==> src/rtl/ram_port_arbiter.sv <==
// ============================================================================
//  Module      : ram_port_arbiter
//  Description : Shares one dual-port RAM (write port + read port) between
//                requesters A and B using round-robin with bounded bursts.
//  Revision    : 1.0 - initial release
// ============================================================================
`default_nettype none

module ram_port_arbiter #(
    parameter int RAM_WIDTH    = 8,
    parameter int ADDRESS_SIZE = 8,
    parameter int BURST_MAX    = 4
) (
    input  logic                    clk,
    input  logic                    reset,
    input  logic                    a_req,
    input  logic                    a_wr,
    input  logic [ADDRESS_SIZE-1:0] a_addr,
    input  logic [RAM_WIDTH-1:0]    a_wdata,
    output logic                    a_gnt,
    output logic                    a_rvalid,
    output logic [RAM_WIDTH-1:0]    a_rdata,
    input  logic                    b_req,
    input  logic                    b_wr,
    input  logic [ADDRESS_SIZE-1:0] b_addr,
    input  logic [RAM_WIDTH-1:0]    b_wdata,
    output logic                    b_gnt,
    output logic                    b_rvalid,
    output logic [RAM_WIDTH-1:0]    b_rdata,
    output logic                    ram_write_enable,
    output logic [ADDRESS_SIZE-1:0] ram_write_address,
    output logic [RAM_WIDTH-1:0]    ram_data_in,
    output logic                    ram_read_enable,
    output logic [ADDRESS_SIZE-1:0] ram_read_address,
    input  logic [RAM_WIDTH-1:0]    ram_data_out
);

    localparam logic [1:0] c_OWN_NONE = 2'd0;
    localparam logic [1:0] c_OWN_A    = 2'd1;
    localparam logic [1:0] c_OWN_B    = 2'd2;
    localparam logic       c_LAST_A   = 1'b0;
    localparam logic       c_LAST_B   = 1'b1;
    localparam logic [3:0] c_BURST    = 4'(BURST_MAX);
    localparam logic [3:0] c_BEAT_SAT = 4'd15;

    // Port index 0 is the write port, index 1 the read port.
    logic [1:0] w_cand_a;
    logic [1:0] w_cand_b;
    logic [3:0] w_win_all;
    logic [1:0] w_wr_win;
    logic [1:0] w_rd_win;

    assign w_cand_a = {a_req & ~a_wr, a_req & a_wr};
    assign w_cand_b = {b_req & ~b_wr, b_req & b_wr};

    for (genvar p = 0; p < 2; p++) begin : g_port
        logic [1:0] r_owner;
        logic [3:0] r_beat;
        logic       r_last;
        logic [1:0] w_win;

        // Grants are suppressed while reset is held so the RAM sees no traffic.
        always_comb begin
            w_win = c_OWN_NONE;
            if (!reset) begin
                if (w_cand_a[p] && !w_cand_b[p]) begin
                    w_win = c_OWN_A;
                end else if (!w_cand_a[p] && w_cand_b[p]) begin
                    w_win = c_OWN_B;
                end else if (w_cand_a[p] && w_cand_b[p]) begin
                    case (r_owner)
                        c_OWN_A: w_win = (r_beat < c_BURST) ? c_OWN_A : c_OWN_B;
                        c_OWN_B: w_win = (r_beat < c_BURST) ? c_OWN_B : c_OWN_A;
                        default: w_win = (r_last == c_LAST_B) ? c_OWN_A : c_OWN_B;
                    endcase
                end
            end
        end

        always_ff @(posedge clk or posedge reset) begin
            if (reset) begin
                r_owner <= c_OWN_NONE;
                r_beat  <= 4'd0;
                r_last  <= c_LAST_B;
            end else begin
                r_owner <= w_win;
                if (w_win == c_OWN_NONE) begin
                    r_beat <= 4'd0;
                end else if (w_win == r_owner) begin
                    r_beat <= (r_beat == c_BEAT_SAT) ? c_BEAT_SAT : r_beat + 4'd1;
                end else begin
                    r_beat <= 4'd1;
                end
                if (w_win != c_OWN_NONE) begin
                    r_last <= (w_win == c_OWN_B) ? c_LAST_B : c_LAST_A;
                end
            end
        end

        assign w_win_all[2*p +: 2] = w_win;
    end

    assign w_wr_win = w_win_all[1:0];
    assign w_rd_win = w_win_all[3:2];

    assign a_gnt = (w_wr_win == c_OWN_A) || (w_rd_win == c_OWN_A);
    assign b_gnt = (w_wr_win == c_OWN_B) || (w_rd_win == c_OWN_B);

    always_comb begin
        ram_write_enable  = 1'b0;
        ram_write_address = '0;
        ram_data_in       = '0;
        case (w_wr_win)
            c_OWN_A: begin
                ram_write_enable  = 1'b1;
                ram_write_address = a_addr;
                ram_data_in       = a_wdata;
            end
            c_OWN_B: begin
                ram_write_enable  = 1'b1;
                ram_write_address = b_addr;
                ram_data_in       = b_wdata;
            end
            default: ;
        endcase
    end

    always_comb begin
        ram_read_enable  = 1'b0;
        ram_read_address = '0;
        case (w_rd_win)
            c_OWN_A: begin
                ram_read_enable  = 1'b1;
                ram_read_address = a_addr;
            end
            c_OWN_B: begin
                ram_read_enable  = 1'b1;
                ram_read_address = b_addr;
            end
            default: ;
        endcase
    end

    // rvalid lines up with the RAM's registered data_out.
    logic r_a_rvalid;
    logic r_b_rvalid;

    always_ff @(posedge clk or posedge reset) begin
        if (reset) begin
            r_a_rvalid <= 1'b0;
            r_b_rvalid <= 1'b0;
        end else begin
            r_a_rvalid <= (w_rd_win == c_OWN_A);
            r_b_rvalid <= (w_rd_win == c_OWN_B);
        end
    end

    assign a_rvalid = r_a_rvalid;
    assign b_rvalid = r_b_rvalid;
    assign a_rdata  = ram_data_out;
    assign b_rdata  = ram_data_out;

endmodule

`default_nettype wire

==> config.mk <==
export PLATFORM = asap7
export DESIGN_NAME = ram_port_arbiter
export DESIGN_NICKNAME = d
export VERILOG_FILES = /design/src/rtl/ram_port_arbiter.sv
export SDC_FILE = /design/constraint.sdc
export NUM_CORES = 1
export LEC_CHECK = 0
export BUFFER_PORTS_ARGS = -buffer_cell BUFx2_ASAP7_75t_R
export CAP_MARGIN = 20
export CORE_MARGIN = 1.5
export CORE_UTILIZATION = 50
export CORNER = WC
export CTS_BUF_LIST = BUFx4_ASAP7_75t_R BUFx8_ASAP7_75t_R BUFx16f_ASAP7_75t_R
export CTS_CLUSTER_DIAMETER = 10
export CTS_CLUSTER_SIZE = 20
export DETAILED_ROUTE_END_ITERATION = 12
export GPL_TIMING_DRIVEN = 0
export PLACE_DENSITY = 0.88
export SYNTH_ARGS = -nofsm -noshare
export SYNTH_HDL_FRONTEND = slang
export SYNTH_SLANG_ARGS = --single-unit
==> constraint.sdc <==
# times in ps, capacitances in fF
create_clock -name clk -period 700 [get_ports clk]
set_input_delay 35 -clock clk [delete_from_list [all_inputs] [get_ports clk]]
set_output_delay 35 -clock clk [all_outputs]
set_load 1 [all_outputs]
==> qor.yml <==
ir_worst_vdd_mv: 0.941
fin_worst_skew_ps: 2.54
grt_overflow: 0
grt_pass1_wl_um: 883
crit_slowest_cell: "DFFASRHQNx1"
root_buffer: "BUFx4"
syn-cell-area_um2: 20.6
place_congestion: 0.573
wl_m2_um: 168
holdBufCountCts: 1
numClockSinks: 14
ctsLongestPathBuffers: 2
slew_viol_final: 0
yosys.area_share.simple: 0.229
clk_pin_slew_ps: 28
hpwlAfterDp_um: 473
setup_viol: 0
place.port_buffers: 82
die_y_um: 9.42
cts_tree: "done"
vias_per_cell: 6.11
die_area_um2: 88.7
rsz0062_at_grt: "false"
htree_num_levels: 1
hp-class: "in -> reg"
die_width_um: 9.42
synthArstFlopShare: 1.00
m4_length_um: 132
synth_comb_area_leader: "compound AO/OA/AOI/OAI gates"
area_delta_synth_final_pct: 41.0
clock.fmax_ghz: 1.83
synth_compound_area_frac: 0.302
power.leakage_nw: 360
final_hold_viol_count: 0
path_cells: "AND2x2, OR3x2, AND3x1, AOI211x1, BUFx6f, AO32x1, BUFx3, BUFx2"
yosysWarnings: 1
slowest_delay_ps: 126
outcome: "complete, no violations"
n_fill_cell: 215
yosysUniqueCellTypes: 35
synthXorXnorAreaFrac: 0.00849
max_slew.worst_pin.slew_ps: 98.3
path_max_fanout: 10
drv_cap: 0
final_layout_size_suffix_gt1_frac: 0.581
relSlewSlack: 0.693
clkLatencyLatePin_ps: 70
area.sequential_um2: 5.31
synth.area.top_cells: "DFFASRHQNx1 26%, AO22x2 7.1%, BUFx2 6.7%, NAND2x1 4.7%, AO32x1 4.5%"
placementRows: 23
preCtsSetupSlack_ps: 236
synth_top_cell_area_share: 0.258
start_util: 0.521
fin_setup_tns_ps: 0
firstDrtPassIters: 4
core_um2: 39.6
grt_pass1_vias: 1884
cts_buffers: 3
ctsResizeCount: 0
synth-adder-area-share: 0.00637
endpoint_kind: "output pin"
first_iter_violations: 29
worstPathArrival_ps: 511
critPathKind: "reg -> out"
grt_max_degree: 24
ant_nets: 0
nNetsFinal: 312
required_ps: 665
route.vias.total: 1899
postSynthAreaPerCell_um2: 0.125
routed_wl_um: 556
drc: 0
crit_path_start_kind: "flip-flop"
yosys.area.top_type: "DFFASRHQNx1"
diodes: 0
pwr_density_cell_mw_per_mm2: 1790
fin_ws_ps: 154
synth_top_flop_cell: "DFFASRHQNx1"
fin_crit_ps: 546
synth_seq_cells: 14
wire_per_inst_um: 1.79
cts_setup_buffers: 0
grt.total_usage: 0.0780
syn_inst: 165
num_io_pins: 92
period_share: 0.780
m3_length_um: 226
multi_input_area_um2: 11.2
ys_seq_area_frac: 0.258
==> cell families (layout without fill, tap and decap cells) <==
family	count (synthesis)	in the layout
xor+xnor	1	1
simple gates	49	49
buf+inv	51	138
flops	14	14
compound gates	48	48
fa+ha+maj	1	1
other cells	1	14
==> sequential cells by signal, summed over array words and instances, names as in the netlist <==
register	count
g_port.r_owner	3
g_port.r_beat	8
g_port.r_last	2
a_rvalid	1
==> cells in the final DEF, fill, tap and decap left out, types with 2 or more instances in the layout <==
master,n
AO22x1,7
BUFx4,3
AO22x2,10
DFFASRHQNx1,14
OR2x2,3
AO32x1,8
NAND2x1,11
AO21x1,5
NOR2x2,2
BUFx3,10
INVx1,11
AO31x2,2
NOR2x1,5
TIEHIx1,14
AND2x2,4
OAI21x1,4
AOI21x1,2
INVx3,3
OA21x2,3
AND4x1,6
OR4x1,5
AOI22x1,2
AND5x1,2
BUFx2,102
BUFx6f,6
OAI22x1,3
AND3x1,5
OR3x1,4
==> critical path, delay by kind of cell, from the launching register on <==
family                 cells  cell delay [ps]
buffers and inverters      3               94
flip-flops                 1              126
AND/OR/NAND/NOR            3              142
AO/OA/AOI/OAI              2               76
==> power by group <==
group          internal (mW)  total (mW)  switching, mW
clock                0.00976      0.0158        0.00603
sequential            0.0126      0.0133       0.000736
combinational         0.0122      0.0227         0.0102
==> layout make-up <==
type                            count  share of cell area
Tie cell                           14              0.0211
Buffer                             36               0.112
Tap cell                           46              0.0462
Inverter                           15              0.0261
Multi-Input combinational cell     99               0.387
Timing Repair Buffer               83               0.208
Sequential cell                    14               0.183
Clock buffer                        4              0.0166
==> layer usage <==
| layer | vias up | part of all wire | global-route usage |
|---|---|---|---|
| M1 | 756 | - | - |
| M2 | 952 | 0.30 | 0.137 |
| M3 | 159 | 0.41 | 0.131 |
| M4 | 32 | 0.24 | 0.0934 |
| M5 | 0 | 0.052 | 0.0288 |
| M6 | 0 | 0 | 0 |
| M7 | - | 0 | 0 |
==> cells in the mapped netlist, types with 3 or more instances <==
master	n
AO32x1	8
BUFx6f	6
INVx1	11
NOR2x1	5
OAI21x1	4
OR2x2	3
OR3x1	4
DFFASRHQNx1	14
BUFx2	19
AND4x1	6
AO22x1	7
OAI22x1	3
AO22x2	10
AND2x2	4
AND3x1	5
OR4x1	5
INVx3	3
OA21x2	3
AO21x1	5
NAND2x1	11
BUFx3	10
==> final timing paths <==
check,slack [ps],depth (start not counted),end,from
setup / recovery,154,8,ram_read_address[4],g_port[1].r_beat[2]
hold / removal,18,3,g_port[1].r_last,reset
setup reg to reg,268,7,g_port[1].r_beat[0],g_port[1].r_beat[2]
hold reg to reg,89,1,g_port[1].r_last,g_port[1].r_last
max in group asynchronous,571,4,g_port[1].r_last,reset
min in group asynchronous,57,4,g_port[1].r_owner[1],reset
==> per-stage QoR <==
| stage | power [mW] | utilization | hold slack [ps] | instance area (um2) | std cells |
|---|---|---|---|---|---|
| finish | 0.0519 | 0.734 | 18.2 | 29.0 | 311 |
| global route | 0.0541 | 0.734 | 17.0 | 29.0 | 311 |
| CTS | 0.0521 | 0.734 | 17.9 | 29.0 | 311 |
| detailed placement | 0.0363 | 0.720 | 73.0 | 28.5 | 306 |
| global placement | 0.0361 | 0.720 | 72.9 | 28.5 | 306 |
| floorplan | 0.0282 | - | 68.2 | 21.2 | 178 |
Power figures use the tool's default switching activity.
